## config.mk

```make
export PLATFORM = asap7
export DESIGN_NAME = wb_lsu
export DESIGN_NICKNAME = d
export VERILOG_FILES = /design/src/rtl/lsu_pkg.sv /design/src/rtl/lsu_align.sv /design/src/rtl/wb_lsu.sv
export SDC_FILE = /design/constraint.sdc
export NUM_CORES = 1
export LEC_CHECK = 0
export BUFFER_PORTS_ARGS = -buffer_cell BUFx2_ASAP7_75t_R
export CORE_MARGIN = 1
export CORE_UTILIZATION = 35
export CORNER = BC
export DETAILED_ROUTE_END_ITERATION = 7
export GPL_ROUTABILITY_DRIVEN = 0
export PLACE_DENSITY = 0.64
export SLEW_MARGIN = 20
export SYNTH_ARGS = -nofsm -noshare
export SYNTH_HDL_FRONTEND = slang
export SYNTH_SLANG_ARGS = --single-unit
```

## constraint.sdc

```tcl
# times in ps, capacitances in fF
create_clock -name i_clk -period 300 [get_ports i_clk]
set_clock_uncertainty 15 [all_clocks]
set_input_delay 60 -clock i_clk [delete_from_list [all_inputs] [get_ports i_clk]]
set_output_delay 60 -clock i_clk [all_outputs]
set_load 2 [all_outputs]
```

## src/rtl/lsu_pkg.sv

```systemverilog
// lsu_pkg: shared definitions for the Wishbone load/store unit.
//   - RV32 funct3 encodings for loads and stores
//   - FSM state enum and access-size enum
//   - access_size(): request width from direction + funct3 (unknown -> word)
//   - sext_lane(): extract a byte/half lane from a word and zero/sign extend it
package lsu_pkg;

  localparam logic [2:0] F3_B  = 3'd0;
  localparam logic [2:0] F3_H  = 3'd1;
  localparam logic [2:0] F3_W  = 3'd2;
  localparam logic [2:0] F3_BU = 3'd4;
  localparam logic [2:0] F3_HU = 3'd5;

  typedef enum logic [2:0] {
    IDLE    = 3'd0,
    RD      = 3'd1,
    RD_WAIT = 3'd2,
    WR      = 3'd3,
    WR_WAIT = 3'd4,
    RSP     = 3'd5
  } lsu_state_t;

  typedef enum logic [1:0] {
    SZ_B = 2'd0,
    SZ_H = 2'd1,
    SZ_W = 2'd2
  } acc_size_t;

  // BU/HU only exist for loads; a store carrying those codes is an unknown
  // encoding and therefore falls through to a full word.
  function automatic acc_size_t access_size(input logic we, input logic [2:0] funct3);
    acc_size_t sz;
    sz = SZ_W;
    if (funct3 == F3_B || (!we && funct3 == F3_BU)) begin
      sz = SZ_B;
    end else if (funct3 == F3_H || (!we && funct3 == F3_HU)) begin
      sz = SZ_H;
    end
    return sz;
  endfunction

  // Halfword lanes are selected by off[1] only; off[0] is assumed aligned.
  function automatic logic [31:0] sext_lane(input logic [31:0] word, input logic [1:0] off,
                                            input acc_size_t size, input logic sign);
    logic [7:0]  b;
    logic [15:0] h;
    logic [31:0] r;
    b = word[{off, 3'b000} +: 8];
    h = word[{off[1], 4'b0000} +: 16];
    case (size)
      SZ_B:    r = {{24{sign & b[7]}}, b};
      SZ_H:    r = {{16{sign & h[15]}}, h};
      default: r = word;
    endcase
    return r;
  endfunction

endpackage

```

## src/rtl/lsu_align.sv

```systemverilog
// lsu_align: combinational lane handling for the load/store unit.
// Ports:
//   funct3   in  3   funct3 of the latched request
//   lane     in  2   byte address bits [1:0] (already aligned for the size)
//   rd_word  in  32  word read from the bus
//   st_data  in  32  store data from the request (low bits used for SB/SH)
//   merged   out 32  read word with the store byte/half inserted (SW: st_data)
//   ld_value out 32  load result, zero or sign extended per funct3
module lsu_align
  import lsu_pkg::*;
(
  input  logic [2:0]  funct3,
  input  logic [1:0]  lane,
  input  logic [31:0] rd_word,
  input  logic [31:0] st_data,
  output logic [31:0] merged,
  output logic [31:0] ld_value
);

  // Read-modify-write merge: only the addressed lane is replaced, the other
  // lanes keep the value just read from RAM.
  always_comb begin
    merged = rd_word;
    case (access_size(1'b1, funct3))
      SZ_B:    merged[{lane, 3'b000} +: 8]      = st_data[7:0];
      SZ_H:    merged[{lane[1], 4'b0000} +: 16] = st_data[15:0];
      default: merged = st_data;
    endcase
  end

  // funct3[2] distinguishes the unsigned load variants.
  assign ld_value = sext_lane(rd_word, lane, access_size(1'b0, funct3), ~funct3[2]);

endmodule

```

## src/rtl/wb_lsu.sv

```systemverilog
// wb_lsu: RV32 load/store unit acting as a Wishbone master in front of a
// word-wide block RAM. One request at a time; one response pulse per request.
// Sub-word stores are done as read-modify-write since the RAM writes words.
//
// Optional feature macro: WB_LSU_MISALIGN_TRAP_EN
//   defined   - misaligned half/word accesses skip the bus and respond with
//               o_rsp_err=1 one cycle after acceptance.
//   undefined - low address bits are forced to alignment; o_rsp_err is 0.
//
// Ports:
//   i_clk, i_reset               clock, async active-high reset
//   i_req_valid / o_req_ready    request handshake (ready only in IDLE)
//   i_req_we, i_req_funct3       store flag, RV32 funct3
//   i_req_addr, i_req_wdata      byte address, store data
//   o_rsp_valid                  one-cycle response pulse
//   o_rsp_rdata, o_rsp_err       load result, misalignment error
//   o_wb_cyc/stb/we/addr/data/sel  Wishbone master outputs (sel = funct3)
//   i_wb_data/stall/ack          Wishbone slave returns
module wb_lsu
  import lsu_pkg::*;
#(
  parameter int XLEN    = 32,
  parameter int LGMEMSZ = 9
) (
  input  logic            i_clk,
  input  logic            i_reset,
  input  logic            i_req_valid,
  output logic            o_req_ready,
  input  logic            i_req_we,
  input  logic [2:0]      i_req_funct3,
  input  logic [XLEN-1:0] i_req_addr,
  input  logic [XLEN-1:0] i_req_wdata,
  output logic            o_rsp_valid,
  output logic [XLEN-1:0] o_rsp_rdata,
  output logic            o_rsp_err,
  output logic            o_wb_cyc,
  output logic            o_wb_stb,
  output logic            o_wb_we,
  output logic [XLEN-1:0] o_wb_addr,
  output logic [XLEN-1:0] o_wb_data,
  output logic [2:0]      o_wb_sel,
  input  logic [XLEN-1:0] i_wb_data,
  input  logic            i_wb_stall,
  input  logic            i_wb_ack
);

  lsu_state_t      state, next_state;
  logic            req_we;
  logic [2:0]      req_funct3;
  logic [XLEN-1:0] req_addr;
  logic [XLEN-1:0] bus_data;
  logic [XLEN-1:0] rsp_data;
  logic [XLEN-1:0] in_addr;
  acc_size_t       in_size;
  logic            accept;
  logic [31:0]     merged_word;
  logic [31:0]     load_value;
  logic            unused_addr_bits;
`ifdef WB_LSU_MISALIGN_TRAP_EN
  logic            misaligned;
  logic            rsp_err;
`endif

  assign accept  = (state == IDLE) && i_req_valid;
  assign in_size = access_size(i_req_we, i_req_funct3);

  // Address conditioning at acceptance: either flag a misaligned access or
  // silently clear the low bits the access size cannot use.
  always_comb begin
    in_addr = i_req_addr;
`ifdef WB_LSU_MISALIGN_TRAP_EN
    misaligned = 1'b0;
    case (in_size)
      SZ_H:    misaligned = i_req_addr[0];
      SZ_W:    misaligned = |i_req_addr[1:0];
      default: misaligned = 1'b0;
    endcase
`else
    case (in_size)
      SZ_H:    in_addr[0]   = 1'b0;
      SZ_W:    in_addr[1:0] = 2'b00;
      default: in_addr      = i_req_addr;
    endcase
`endif
  end

  // State register; reset abandons any bus cycle in flight.
  always_ff @(posedge i_clk or posedge i_reset) begin
    if (i_reset) begin
      state <= IDLE;
    end else begin
      state <= next_state;
    end
  end

  // Next-state and bus/handshake outputs. Sub-word stores start with a read
  // so the untouched lanes can be written back unchanged.
  always_comb begin
    next_state  = state;
    o_req_ready = 1'b0;
    o_rsp_valid = 1'b0;
    o_wb_cyc    = 1'b0;
    o_wb_stb    = 1'b0;
    o_wb_we     = 1'b0;
    case (state)
      IDLE: begin
        o_req_ready = 1'b1;
        if (i_req_valid) begin
`ifdef WB_LSU_MISALIGN_TRAP_EN
          if (misaligned) begin
            next_state = RSP;
          end else
`endif
          if (!i_req_we || in_size != SZ_W) begin
            next_state = RD;
          end else begin
            next_state = WR;
          end
        end
      end
      RD: begin
        o_wb_cyc = 1'b1;
        o_wb_stb = 1'b1;
        if (!i_wb_stall) next_state = RD_WAIT;
      end
      RD_WAIT: begin
        o_wb_cyc = 1'b1;
        if (i_wb_ack) next_state = req_we ? WR : RSP;
      end
      WR: begin
        o_wb_cyc = 1'b1;
        o_wb_stb = 1'b1;
        o_wb_we  = 1'b1;
        if (!i_wb_stall) next_state = WR_WAIT;
      end
      WR_WAIT: begin
        o_wb_cyc = 1'b1;
        o_wb_we  = 1'b1;
        if (i_wb_ack) next_state = RSP;
      end
      RSP: begin
        o_rsp_valid = 1'b1;
        next_state  = IDLE;
      end
      default: next_state = IDLE;
    endcase
  end

  // Request latch and read-data capture. bus_data first holds the raw store
  // data, then the merged word once the read of an SB/SH returns.
  always_ff @(posedge i_clk or posedge i_reset) begin
    if (i_reset) begin
      req_we     <= 1'b0;
      req_funct3 <= '0;
      req_addr   <= '0;
      bus_data   <= '0;
      rsp_data   <= '0;
`ifdef WB_LSU_MISALIGN_TRAP_EN
      rsp_err    <= 1'b0;
`endif
    end else if (accept) begin
      req_we     <= i_req_we;
      req_funct3 <= i_req_funct3;
      req_addr   <= in_addr;
      bus_data   <= i_req_wdata;
      rsp_data   <= '0;
`ifdef WB_LSU_MISALIGN_TRAP_EN
      rsp_err    <= misaligned;
`endif
    end else if (state == RD_WAIT && i_wb_ack) begin
      if (req_we) begin
        bus_data <= merged_word;
      end else begin
        rsp_data <= load_value;
      end
    end
  end

  lsu_align u_align (
    .funct3   (req_funct3),
    .lane     (req_addr[1:0]),
    .rd_word  (i_wb_data),
    .st_data  (bus_data),
    .merged   (merged_word),
    .ld_value (load_value)
  );

  assign o_wb_addr   = {{(XLEN-LGMEMSZ){1'b0}}, req_addr[LGMEMSZ+1:2]};
  assign o_wb_data   = bus_data;
  assign o_wb_sel    = req_funct3;
  assign o_rsp_rdata = (state == RSP) ? rsp_data : '0;
`ifdef WB_LSU_MISALIGN_TRAP_EN
  assign o_rsp_err   = (state == RSP) && rsp_err;
`else
  assign o_rsp_err   = 1'b0;
`endif

  // Address bits above the RAM depth are intentionally dropped.
  assign unused_addr_bits = &{1'b0, req_addr[XLEN-1:LGMEMSZ+2]};

endmodule

```

## asap7_excerpts/config.mk

```make
# Some lines of asap7/config.mk
# A value set with ?= is a default, which the design's own settings replace.
export DONT_USE_CELLS          = *x1p*_ASAP7* *xp*_ASAP7*
export DONT_USE_CELLS          += SDF* ICG*
export IO_PLACER_H             ?= M4
export IO_PLACER_V             ?= M5
export PLACE_DENSITY ?= 0.60
export MIN_ROUTING_LAYER       ?= M2
export MIN_CLK_ROUTING_LAYER   ?= M4
export MAX_ROUTING_LAYER       ?= M7
```

## asap7_excerpts/tech.lef

```lef
# Some lines of asap7/lef/asap7_tech_1x_201209.lef
LAYER M1
  TYPE ROUTING ;
  DIRECTION VERTICAL ;
  PITCH 0.036 ;
  WIDTH 0.018 ;
END M1
LAYER M2
  TYPE ROUTING ;
  DIRECTION HORIZONTAL ;
  WIDTH 0.018 ;
  PITCH 0.045 0.036 ;
END M2
LAYER M3
  TYPE ROUTING ;
  DIRECTION VERTICAL ;
  PITCH 0.036 ;
  WIDTH 0.018 ;
END M3
LAYER M4
  TYPE ROUTING ;
  DIRECTION HORIZONTAL ;
  PITCH 0.048 ;
  WIDTH 0.024 ;
END M4
LAYER M5
  TYPE ROUTING ;
  DIRECTION VERTICAL ;
  PITCH 0.048 ;
  WIDTH 0.024 ;
END M5
LAYER M6
  TYPE ROUTING ;
  DIRECTION HORIZONTAL ;
  PITCH 0.064 ;
  WIDTH 0.032 ;
END M6
LAYER M7
  TYPE ROUTING ;
  DIRECTION VERTICAL ;
  PITCH 0.064 ;
  WIDTH 0.032 ;
  TYPE ROUTING ;
  DIRECTION VERTICAL ;
END M7
# Some lines of asap7/lef/asap7sc7p5t_28_R_1x_220121a.lef
SITE asap7sc7p5t
  CLASS CORE ;
  SIZE 0.054 BY 0.270 ;
END asap7sc7p5t
```

## asap7_excerpts/setRC.tcl

```tcl
# Some lines of asap7/setRC.tcl
# Resistance in kohm and capacitance in fF, per um of wire. Final timing uses extracted values instead.
set_layer_rc -layer M2 -resistance 4.62311E-02 -capacitance 1.84542E-01
set_layer_rc -layer M3 -resistance 3.63251E-02 -capacitance 1.53955E-01
set_layer_rc -layer M4 -resistance 2.03083E-02 -capacitance 1.89434E-01
set_layer_rc -layer M5 -resistance 1.93005E-02 -capacitance 1.71593E-01
set_layer_rc -layer M6 -resistance 1.18619E-02 -capacitance 1.76146E-01
set_layer_rc -layer M7 -resistance 1.25311E-02 -capacitance 1.47030E-01
set_wire_rc -signal -resistance 3.23151E-02 -capacitance 1.73323E-01
set_wire_rc -clock -resistance 5.13971E-02 -capacitance 1.44549E-01
```

## asap7_excerpts/cells.lib

```liberty
/* Parts of the Liberty data used for synthesis and timing (excerpt, values as in the source).
   Cells: for some kinds of gate, the type with the most total area after synthesis of the first
   run. Some cells of the worst setup path after layout of the first run are included. Delay tables
   are given for some arcs of that path, cut to the rows and columns near its slews and loads.
   Further tables are examples, with their first few index points only. All files have the units and
   conditions of the first. Everything else is left out. */
/* asap7/lib/NLDM/asap7sc7p5t_AO_RVT_FF_nldm_211120.lib.gz */
library (asap7sc7p5t_AO_RVT_FF_nldm_211120) {
  delay_model : table_lookup;
  capacitive_load_unit (1,ff);
  leakage_power_unit : "1pW";
  time_unit : "1ps";
  voltage_unit : "1V";
  nom_temperature : 0;
  nom_voltage : 0.77;
  operating_conditions (PVT_0P77V_0C) {
    process : 1;
    temperature : 0;
    voltage : 0.77;
  }
  cell (AO21x1_ASAP7_75t_R) {
    area : 0.08748;
    leakage_power () {
      value : 82.0151;
    }
    pin (Y) {
      direction : output;
      function : "(A1 * A2) + (B)";
      max_capacitance : 46.08;
    }
    pin (A1) {
      direction : input;
      capacitance : 0.620008;
    }
    pin (A2) {
      direction : input;
      capacitance : 0.634173;
    }
    pin (B) {
      direction : input;
      capacitance : 0.634463;
    }
  }
}
/* asap7/lib/NLDM/asap7sc7p5t_INVBUF_RVT_FF_nldm_220122.lib.gz */
library (asap7sc7p5t_INVBUF_RVT_FF_nldm_211120) {
  lu_table_template (delay_template_7x7_x1) {
    variable_1 : input_net_transition;
    variable_2 : total_output_net_capacitance;
  }
  power_lut_template (power_template_7x7_x1) {
    variable_1 : input_transition_time;
    variable_2 : total_output_net_capacitance;
  }
  cell (BUFx2_ASAP7_75t_R) {
    area : 0.0729;
    leakage_power () {
      value : 86.9786;
    }
    pin (Y) {
      direction : output;
      function : "A";
      max_capacitance : 92.16;
      timing () {
        related_pin : "A";
        timing_sense : positive_unate;
        timing_type : combinational;
        cell_rise (delay_template_7x7_x1) {
          index_1 ("10, 20, 40");
          index_2 ("1.44, 2.88, 5.76");
          values ( \
            "14.375, 16.6819, 20.7855", \
            "17.1077, 19.4002, 23.4934", \
            "20.8177, 23.184, 27.2907" \
          );
        }
      }
      internal_power () {
        related_pin : "A";
        rise_power (power_template_7x7_x1) {
          index_1 ("5, 10");
          index_2 ("1.44, 2.88, 5.76");
          values ( \
            "0.225307, 0.235589, 0.246502", \
            "0.218563, 0.227516, 0.237905" \
          );
        }
      }
    }
    pin (A) {
      direction : input;
      capacitance : 0.577042;
    }
  }
  cell (BUFx6f_ASAP7_75t_R) {
    area : 0.1458;
    pin (Y) {
      direction : output;
      function : "A";
      max_capacitance : 184.32;
      timing () {
        related_pin : "A";
        timing_sense : positive_unate;
        timing_type : combinational;
        cell_fall (delay_template_7x7_x1) {
          index_1 ("5, 10, 20");
          index_2 ("23.04, 46.08, 92.16");
          values ( \
            "20.8956, 30.1405, 48.369", \
            "22.5971, 31.841, 50.0699", \
            "25.6444, 34.9128, 53.1437" \
          );
        }
      }
    }
    pin (A) {
      direction : input;
      capacitance : 1.33316;
    }
  }
}
/* asap7/lib/NLDM/asap7sc7p5t_SIMPLE_RVT_FF_nldm_211120.lib.gz */
library (asap7sc7p5t_SIMPLE_RVT_FF_nldm_250407) {
  lu_table_template (delay_template_7x7) {
    variable_1 : input_net_transition;
    variable_2 : total_output_net_capacitance;
  }
  cell (NOR2x1_ASAP7_75t_R) {
    area : 0.08748;
    pin (Y) {
      direction : output;
      function : "(!A * !B)";
      max_capacitance : 46.08;
      timing () {
        related_pin : "B";
        timing_sense : negative_unate;
        timing_type : combinational;
        cell_rise (delay_template_7x7) {
          index_1 ("40, 80, 160");
          index_2 ("0.72, 1.44");
          values ( \
            "11.4874, 15.1058", \
            "14.5919, 19.3293", \
            "18.7822, 24.9336" \
          );
        }
      }
    }
    pin (A) {
      direction : input;
      capacitance : 1.08944;
    }
    pin (B) {
      direction : input;
      capacitance : 1.10419;
    }
  }
  cell (OR3x1_ASAP7_75t_R) {
    area : 0.08748;
    pin (Y) {
      direction : output;
      function : "(A) + (B) + (C)";
      max_capacitance : 46.08;
      timing () {
        related_pin : "B";
        timing_sense : positive_unate;
        timing_type : combinational;
        cell_fall (delay_template_7x7) {
          index_1 ("40, 80, 160");
          index_2 ("0.72, 1.44, 2.88");
          values ( \
            "25.9875, 28.6273, 33.0291", \
            "31.447, 34.216, 38.7115", \
            "40.3625, 43.3191, 47.9924" \
          );
        }
      }
    }
    pin (A) {
      direction : input;
      capacitance : 0.653695;
    }
    pin (B) {
      direction : input;
      capacitance : 0.613187;
    }
    pin (C) {
      direction : input;
      capacitance : 0.646268;
    }
  }
}
/* asap7/lib/NLDM/asap7sc7p5t_SEQ_RVT_FF_nldm_220123.lib */
library (asap7sc7p5t_SEQ_RVT_FF_nldm_220123) {
  lu_table_template (delay_template_7x7) {
    variable_1 : input_net_transition;
    variable_2 : total_output_net_capacitance;
  }
  power_lut_template (passive_power_template_7x1) {
    variable_1 : input_transition_time;
  }
  cell (DFFASRHQNx1_ASAP7_75t_R) {
    area : 0.37908;
    leakage_power () {
      value : 190.671;
    }
    pin (QN) {
      direction : output;
      function : "IQN";
      max_capacitance : 46.08;
      timing () {
        related_pin : "CLK";
        timing_sense : non_unate;
        timing_type : rising_edge;
        cell_fall (delay_template_7x7) {
          index_1 ("5, 10, 20, 40");
          index_2 ("2.88, 5.76, 11.52, 23.04");
          values ( \
            "46.7566, 56.3899, 71.9257, 99.6584", \
            "48.2945, 57.9249, 73.4601, 101.169", \
            "51.0991, 60.73, 76.2625, 103.966", \
            "55.2367, 64.8754, 80.4174, 108.155" \
          );
        }
      }
    }
    pin (CLK) {
      direction : input;
      capacitance : 0.503152;
      internal_power () {
        when : "(!D * !RESETN * !SETN * !QN)";
        rise_power (passive_power_template_7x1) {
          index_1 ("5, 10");
          values ( \
            "0.3345, 0.32966" \
          );
        }
      }
    }
    pin (D) {
      direction : input;
      capacitance : 0.623429;
    }
    pin (RESETN) {
      direction : input;
      capacitance : 0.802909;
    }
    pin (SETN) {
      direction : input;
      capacitance : 1.16446;
    }
    ff (IQN,IQNN) {
      clear : "!SETN";
      clocked_on : "CLK";
      next_state : "!D";
      preset : "!RESETN";
    }
  }
}
```

**Word-level counts from Yosys, hierarchy flattened**

Cells that the tools add are included.

- Bits in registers: 82
- Output and inout bits: 105
- Word-level logic and storage cells: 96
- Bits of input ports: 105

- Muxes and demuxes: 32
- Shifts and indexed selects: 6
- Reduce and logical (&&, ||, !) cells: 25
- Eq/ne operators: 22
- Add/sub/neg operators: 2
- Bitwise gates (word level): 3

Operators with widths:

| operator | number |
|---|---|
| $mux 32 | 7 |
| $pmux 32 s2 | 2 |
| $bwmux 32 | 2 |
| $shift 16x7->32 const A | 1 |
| $shift 8x7->32 const A | 1 |
| $shiftx 16x7->32 | 1 |
| $shiftx 32x6->16 | 1 |
| $shiftx 32x6->8 | 1 |
| $shiftx 8x7->32 | 1 |
| $eq 3x3->1 const B | 6 |
| $mux 3 | 6 |
| $pmux 3 s5 | 1 |
| $mux 2 | 7 |
| $neg 5->7 | 2 |
| $ne 2x2->1 const B | 6 |
| $eq 3x1->1 const B | 3 |
| $logic_not 3->1 | 3 |
| $mux 1 | 7 |
| $eq 2x1->1 const B | 3 |
| $eq 3x2->1 const B | 2 |
| $reduce_or 2->1 | 3 |
| $logic_or 1x1->1 | 5 |
| $reduce_and 5->1 | 1 |
| $logic_and 1x1->1 | 4 |
| 11 further kinds | 14 |

**Longest topological paths before layout**

Gate-level depths: netlist of the first run.

- Word-level depth: 10
- Gate-level depth with buffers: 8
- Gate-level depth less buffers: 5

**Hierarchy**

Synthesis of the first run repeated with hierarchy kept, for this count alone.

- Cells, all modules: 583
- Area total of the unflattened synthesis: 80.132 sq um

By module, submodules not included:

| module | seq. area each (sq um) | instances | cells an instance | area an instance (sq um) |
|---|---|---|---|---|
| wb_lsu | 31.085 | 1 | 388 | 59.195 |
| lsu_align | 0.000 | 1 | 195 | 20.937 |

**Worst setup path after synthesis of the first run**

OpenSTA, ideal clock, no wires.

- Path type: register -> output
- Start point: register state[1]
- End point: output port o_rsp_rdata[10]
- Required time: 225.0 ps
- Path slack: 65.1 ps
- Data arrival time: 159.9 ps
- Path buffers: 2
- Stages on the path, launching flop included: 6
- Cells stage by stage: DFFASRHQNx1 -> INVx1 -> OR3x1 -> BUFx2 -> BUFx2 -> NOR2x1

- Longest elaborated chain between the ends: 2

Ends and longest elaborated chain:

| what | line | text |
|---|---|---|
| start: declaration | wb_lsu.sv:47 | `lsu_state_t state, next_state;` |
| start signal: assignment | wb_lsu.sv:92 | `state <= next_state;` |
| $eq 3x3->1 | wb_lsu.sv:191 | `assign o_rsp_rdata = (state == RSP) ? rsp_data : '0;` |
| $mux 32 | wb_lsu.sv:191 |  |
| end: declaration | wb_lsu.sv:34 | `output logic [XLEN-1:0] o_rsp_rdata,` |

Every way passes these cells.

**Final worst setup path of the first run**

- Start point: register state[0]
- End point: output port o_rsp_rdata[26]

The elaborated chain is that of the path after synthesis.

**The excerpt's cells in the synthesized netlist of the first run**

Instances and area:

| cell | number | area (sq um) |
|---|---|---|
| DFFASRHQNx1 | 82 | 31.085 |
| BUFx2 | 73 | 5.322 |
| AO21x1 | 58 | 5.074 |
| NOR2x1 | 44 | 3.849 |
| OR3x1 | 18 | 1.575 |
| BUFx6f | 3 | 0.437 |
| types not in the excerpt (31) | 359 | 33.505 |
| total | 637 | 80.846 |

**Worst setup path after layout of the first run, arc by arc**

Extracted parasitics: loads include the wires, and delays are computed at the effective capacitance, not at the whole load.

- Path type: register -> output
- Launch clock arrival: 49.1 ps

Arcs:

| cell | timing arc | edge in and out | wire delay to the input (ps) | input slew (ps) | fanout | output load (fF) | arc delay (ps) |
|---|---|---|---|---|---|---|---|
| DFFASRHQNx1 | CLK to QN | rise to fall | 0.0 | 19.1 | 8 | 5.94 | 60.4 |
| OR3x1 | B to Y | fall to fall | 0.5 | 43.1 | 1 | 1.34 | 28.7 |
| BUFx6f | A to Y | fall to fall | 0.0 | 12.4 | 33 | 39.20 | 21.7 |
| NOR2x1 | B to Y | fall to rise | 18.4 | 67.9 | 1 | 0.74 | 13.8 |
| BUFx2 | A to Y | rise to rise | 0.1 | 18.2 | 1 | 2.19 | 17.7 |

- Data arrival time: 210.5 ps
- Required time: 225.0 ps
- Path slack: 14.5 ps

==> metrics.cfg, run 1 <==
[outcome]
status=finished clean

[clocking]
ctsHoldBuffers=0
cts_tree=done
cts_sinks=82
cts_made_buffers=9
clock-root-buffer=BUFx4
cts_max_level=3
clock_path_buffers=2
clock_latency_ps=49
clk_pin_slew_ps=19

[logic_synthesis]
yosys.area_share.simple_pct=17.4
synth_comb_area_leader=compound AO/OA/AOI/OAI gates
synth_compound_area_share_pct=30.9
synthDistinctLibCells=37
synth_area_leaders=DFFASRHQNx1 38%, BUFx2 6.6%, AO21x1 6.3%
yosys.area.top_type_share_pct=38.4
yosys.area.top_type=DFFASRHQNx1
synth-main-ff-cell=DFFASRHQNx1
syn-instance-count=637
async_reset_ff_share_pct=100
netlist_area_um2=80.8
yosysSeqAreaShare_pct=38.4
synth_xor_area_share_pct=0.198
yosys_warnings=1
synth.avg_cell_area_um2=0.127
synth_fa_ha_area_share_pct=0
synth-seq-cells=82

[route]
antenna_left=0
vias_per_cell=7.09
routedWlPerCell_um=2.38
wl_m2_um=856
top_layer_used=M5
drt_first_iter_violations=219
m4WireLength_um=322
drt_wl_total_mm=2.31
dr.pass1.iters=4
num_vias=6894
routed-wl-m3_mm=1.05
drc=0

[setup_path]
crit_path_max_incr_delay_ps=60
slowest_stage=DFFASRHQNx1
cp_max_fo=33
critPathRequiredTime_ps=225
critical_path_class=reg -> out
cp-end-kind=output port
worst-path-buf-inv=2
cp.depth=4
rr_worst_depth=5
crit_chain=OR3x1 -> BUFx6f -> NOR2x1 -> BUFx2
critical_path_arrival_ps=211
cp_top_family=flip-flops
startpoint_type=flop
reg2reg_setup_slack_ps=30
reg2reg_to=o_wb_data[16]
reg2reg_from=o_wb_sel[1]

[power_and_ir_drop]
cell_internal_pwr_mw=1.58
p_sw_mw=1.11
p_comb_share_pct=55.5
power_frac_clock_pct=11.9
p_leak_nw=46.9
swShare_pct=41.4
vdd_drop_max_v=0.00514
p_seq_share_pct=32.5
powerDensity_nw_per_um2=27300

[global_routing]
grt_usage_pct=9.27
grt_pass1_vias=6156
overflow=0
grt_max_degree=35
grt_pass1_wl_mm=3.44

[die]
coreArea_um2=225
initial_core_util_pct=36.0
die_w_um=17.2
die_h_um=17.2
fp.dieArea_um2=296
pin_count=210
row_count=55

[place]
placed_area_um2=96.0
io_buffers=164
hpwl_mm=1.78

[layout]
area_growth_pct=22.0
postLayoutCellArea_um2=98.6
drive_above_1_share_pct=36.6
final_common_cell=BUFx2
final_cell_mix=164 x BUFx2, 98 x INVx1, 82 x DFFASRHQNx1, 82 x TIEHIx1, 58 x AO21x1
final_nets=963
fill_cells=1299
antenna_cells=0

[sta]
clock.fmax_ghz=3.50
fin_crit_sh_pct=95.2
relSlewSlack_pct=62.1
rsz0062_at_grt=false
setup_viol=0
tightest_slew_ps=121
period_needed_ps=286
final_hold_viol_count=0
slew_violations=0
tns_ps=0

[job]
maxCapViolCount=0

[hold_path]
whs_endpoint=req_addr[1]
hold_start=i_req_addr[1]
worst_hold_path.num_cells=2
min_path_type=in -> reg

synth_stat cells (all sizes together) (8+ instances only):
library cell and instances:
AO32 43, OA21 45, AO21 58, OA211 20, INV 102, AO221 23, OR2 21, DFFASRHQN 82
NAND2 39, OR4 9, BUF 78, AND2 18, AOI221 8, OR3 18, NOR2 45
registers in the layout (all words and copies together) (netlist names):
| signal | count |
|---|---|
| o_wb_data | 32 |
| o_wb_sel | 3 |
| req_addr | 11 |
| req_we | 1 |
| rsp_data | 32 |
| state | 3 |
final cells by class:
type | count | area, um2 | share of cell area, %
Clock buffer | 14 | 1.97 | 2.00
Clock inverter | 2 | 0.160 | 0.163
Inverter | 102 | 4.52 | 4.58
Multi-Input combinational cell | 373 | 39.2 | 39.8
Sequential cell | 82 | 31.1 | 31.5
Tap cell | 110 | 3.21 | 3.25
Tie cell | 106 | 4.64 | 4.70
Timing Repair Buffer | 184 | 13.8 | 14.0
power groups by stage:
stage               clock network (mW)  logic (mW)  registers, mW
finish                           0.321        1.49          0.876
global route                     0.335        1.57          0.889
CTS                              0.323        1.46          0.889
detailed placement                   0        1.45          0.905
global placement                     0        1.45          0.904
floorplan                            0        1.27          0.853
worst max-delay path by stage:
stage	slack, ps	from	to
6_report	14	state[0]	o_rsp_rdata[26]
5_1_grt	2	state[0]	o_rsp_rdata[29]
4_1_cts	3	o_wb_sel[0]	o_wb_sel[0]
3_5_place_dp	44	o_wb_sel[1]	o_wb_data[18]
3_3_place_gp	43	o_wb_sel[1]	o_wb_data[18]
2_1_floorplan	65	state[1]	o_rsp_rdata[10]
layer usage:
metal,up-vias,global-route usage (%)
M7,-,0
M6,0,0
M5,0,2.51
M4,101,4.66
M3,550,17.1
M2,3724,21.5
M1,2519,-
kinds of logic (layout without fill, tap and decap cells):
logic type      count (synthesis)  in the layout
compound gates                216            216
xor+xnor                        1              1
buf+inv                       180            302
flops                          82             82
other cells                     2            106
simple gates                  156            156
per-stage QoR:
step,power [mW],cells,utilization [%],hold slack (ps),setup WS (ps)
after floorplan,2.12,741,-,25.5,65.1
after global placement,2.35,952,42.8,26.8,42.7
after detailed placement,2.36,952,42.8,27.3,43.7
after CTS,2.68,969,43.8,4.28,3.03
after global routing,2.79,973,43.9,1.34,2.50
final,2.69,973,43.9,5.55,14.5
what timing repair did:
action / 4_1_cts / 5_1_grt
setup buffers: 1 / 4
setup endpoints to repair: 24 / 19
gates resized for setup: 0 / 1
(Power assumes the default switching activity.)
==> inputs of run 2 (changes only) <==
--- a/config.mk
+++ b/config.mk
@@ -7,11 +7,11 @@
 export LEC_CHECK = 0
 export BUFFER_PORTS_ARGS = -buffer_cell BUFx2_ASAP7_75t_R
 export CORE_MARGIN = 1
-export CORE_UTILIZATION = 35
+export CORE_UTILIZATION = 53
 export CORNER = BC
 export DETAILED_ROUTE_END_ITERATION = 7
 export GPL_ROUTABILITY_DRIVEN = 0
-export PLACE_DENSITY = 0.64
+export PLACE_DENSITY = 0.87
 export SLEW_MARGIN = 20
 export SYNTH_ARGS = -nofsm -noshare
 export SYNTH_HDL_FRONTEND = slang
==> run 2 against run 1 <==
Net effect:
- worst setup slack gained 0.34 ps
- wire length shrank 12%
- critical path depth grew 1
- sequential cell count is the same
- die area shrank 30%
- global-route usage grew 2.5 points
- clock power shrank 6%
- largest cell class unchanged
- largest power group unchanged
- highest routed layer unchanged
==> metrics.cfg, run 2 (synthesis gave the netlist of run 1 again) <==
[route]
routedWlPerCell_um=2.15
m4WireLength_um=345
vias_per_cell=7.22
num_vias=6854
antenna_left=0
drc=0
wl_m2_um=617
dr.pass1.iters=5
routed-wl-m3_um=941
drt_wl_total_mm=2.04
top_layer_used=M5
drt_first_iter_violations=251

[die]
initial_core_util_pct=54.0
row_count=45
die_h_um=14.4
coreArea_um2=150
fp.dieArea_um2=206
die_w_um=14.4
pin_count=210

[layout]
fin_cells=949
final_common_cell=BUFx2
fill_cells=835
regArea_um2=31.1
multi_input_area_um2=39.2
drive_above_1_share_pct=36.3
antenna_cells=0
area_growth_pct=20.8
final_nets=959
final_cell_mix=167 x BUFx2, 99 x INVx1, 82 x DFFASRHQNx1, 82 x TIEHIx1, 58 x AO21x1

[outcome]
status=finished clean

[setup_path]
critPathRequiredTime_ps=225
reg2reg_to=o_wb_data[15]
reg2reg_from=o_wb_sel[1]
rr_worst_depth=5
critical_path_class=reg -> out
reg2reg_setup_slack_ps=36
cp-end-kind=output port
critical_path_arrival_ps=210
cp_max_fo=19
startpoint_type=flop

[place]
hpwl_mm=1.56
dp_cells=932
io_buffers=164
place_ws_ps=40.2

[power_and_ir_drop]
vdd_drop_max_v=0.00718
power_mw=2.67
p_leak_nw=46.7
powerDensity_nw_per_um2=27400

[job]
maxCapViolCount=0

[sta]
setup_viol=0
tns_ps=0
clock.fmax_ghz=3.51
slew_violations=0
fin_crit_sh_pct=95.1
rsz0062_at_grt=false
tightest_slew_ps=112
fin_ws_ps=14.8
relSlewSlack_pct=65.1
final_hold_viol_count=0
period_needed_ps=285

[clocking]
ctsHoldBuffers=0
clock_path_buffers=2
clk_pin_slew_ps=18
clock-root-buffer=BUFx4
cts_made_buffers=9
cts_sinks=82
cts_tree=done
clock_latency_ps=48
cts_max_level=3

[global_routing]
grt_usage_pct=11.8
overflow=0
grt_pass1_wl_mm=3.09
grt_max_degree=45
grt_pass1_vias=6085

[hold_path]
min_path_type=in -> async

[run 2: repair_timing]
item,CTS,global route
setup buffers,1,0
resized for setup,1,0
endpoints found under the setup margin,29,0
[run 2: area by class of cell]
| class | count | area share [%] |
|---|---|---|
| multi-input combinational | 373 | 40.2 |
| tie | 106 | 4.75 |
| inverter | 102 | 4.61 |
| timing repair buffer | 180 | 13.9 |
| clock buffer | 16 | 2.06 |
| sequential | 82 | 31.8 |
| tap | 90 | 2.69 |
[run 2: routing by layer]
metal | vias up | GRT usage (%)
M1 | 2511 | -
M2 | 3497 | 26.1
M3 | 713 | 21.9
M4 | 133 | 4.64
M5 | 0 | 5.45
M6 | 0 | 0
M7 | - | 0
[run 2: worst max path at each step]
stage               slack [ps]  startpoint               to
floorplan                   65    state[1]  o_rsp_rdata[10]
global placement            40    state[1]  o_rsp_rdata[30]
detailed placement          40    state[1]  o_rsp_rdata[24]
CTS                         15    state[1]  o_rsp_rdata[24]
global route                 5    state[1]  o_rsp_rdata[14]
finish                      15    state[1]  o_rsp_rdata[14]
[run 2: worst max-delay path: stages (launching register included)]
cell,delay (ps)
DFFASRHQNx1,44
INVx1,19
OR3x2,39
BUFx6f,26
NOR2x1,10
BUFx2,16
[run 2: per-stage QoR]
stage | hold slack, ps | util [%] | instance area (um2)
5_1_grt | 4.32 | 65.3 | 97.7
6_report | 6.79 | 65.3 | 97.7
4_1_cts | 5.39 | 65.3 | 97.7
2_1_floorplan | 25.5 | - | 85.4
3_5_place_dp | 27.3 | 63.9 | 95.6
3_3_place_gp | 26.8 | 63.9 | 95.6
[run 2: power by group]
part | switching (mW) | total (mW) | internal [mW]
clock network | 0.137 | 0.303 | 0.166
logic | 0.776 | 1.49 | 0.711
registers | 0.191 | 0.881 | 0.691
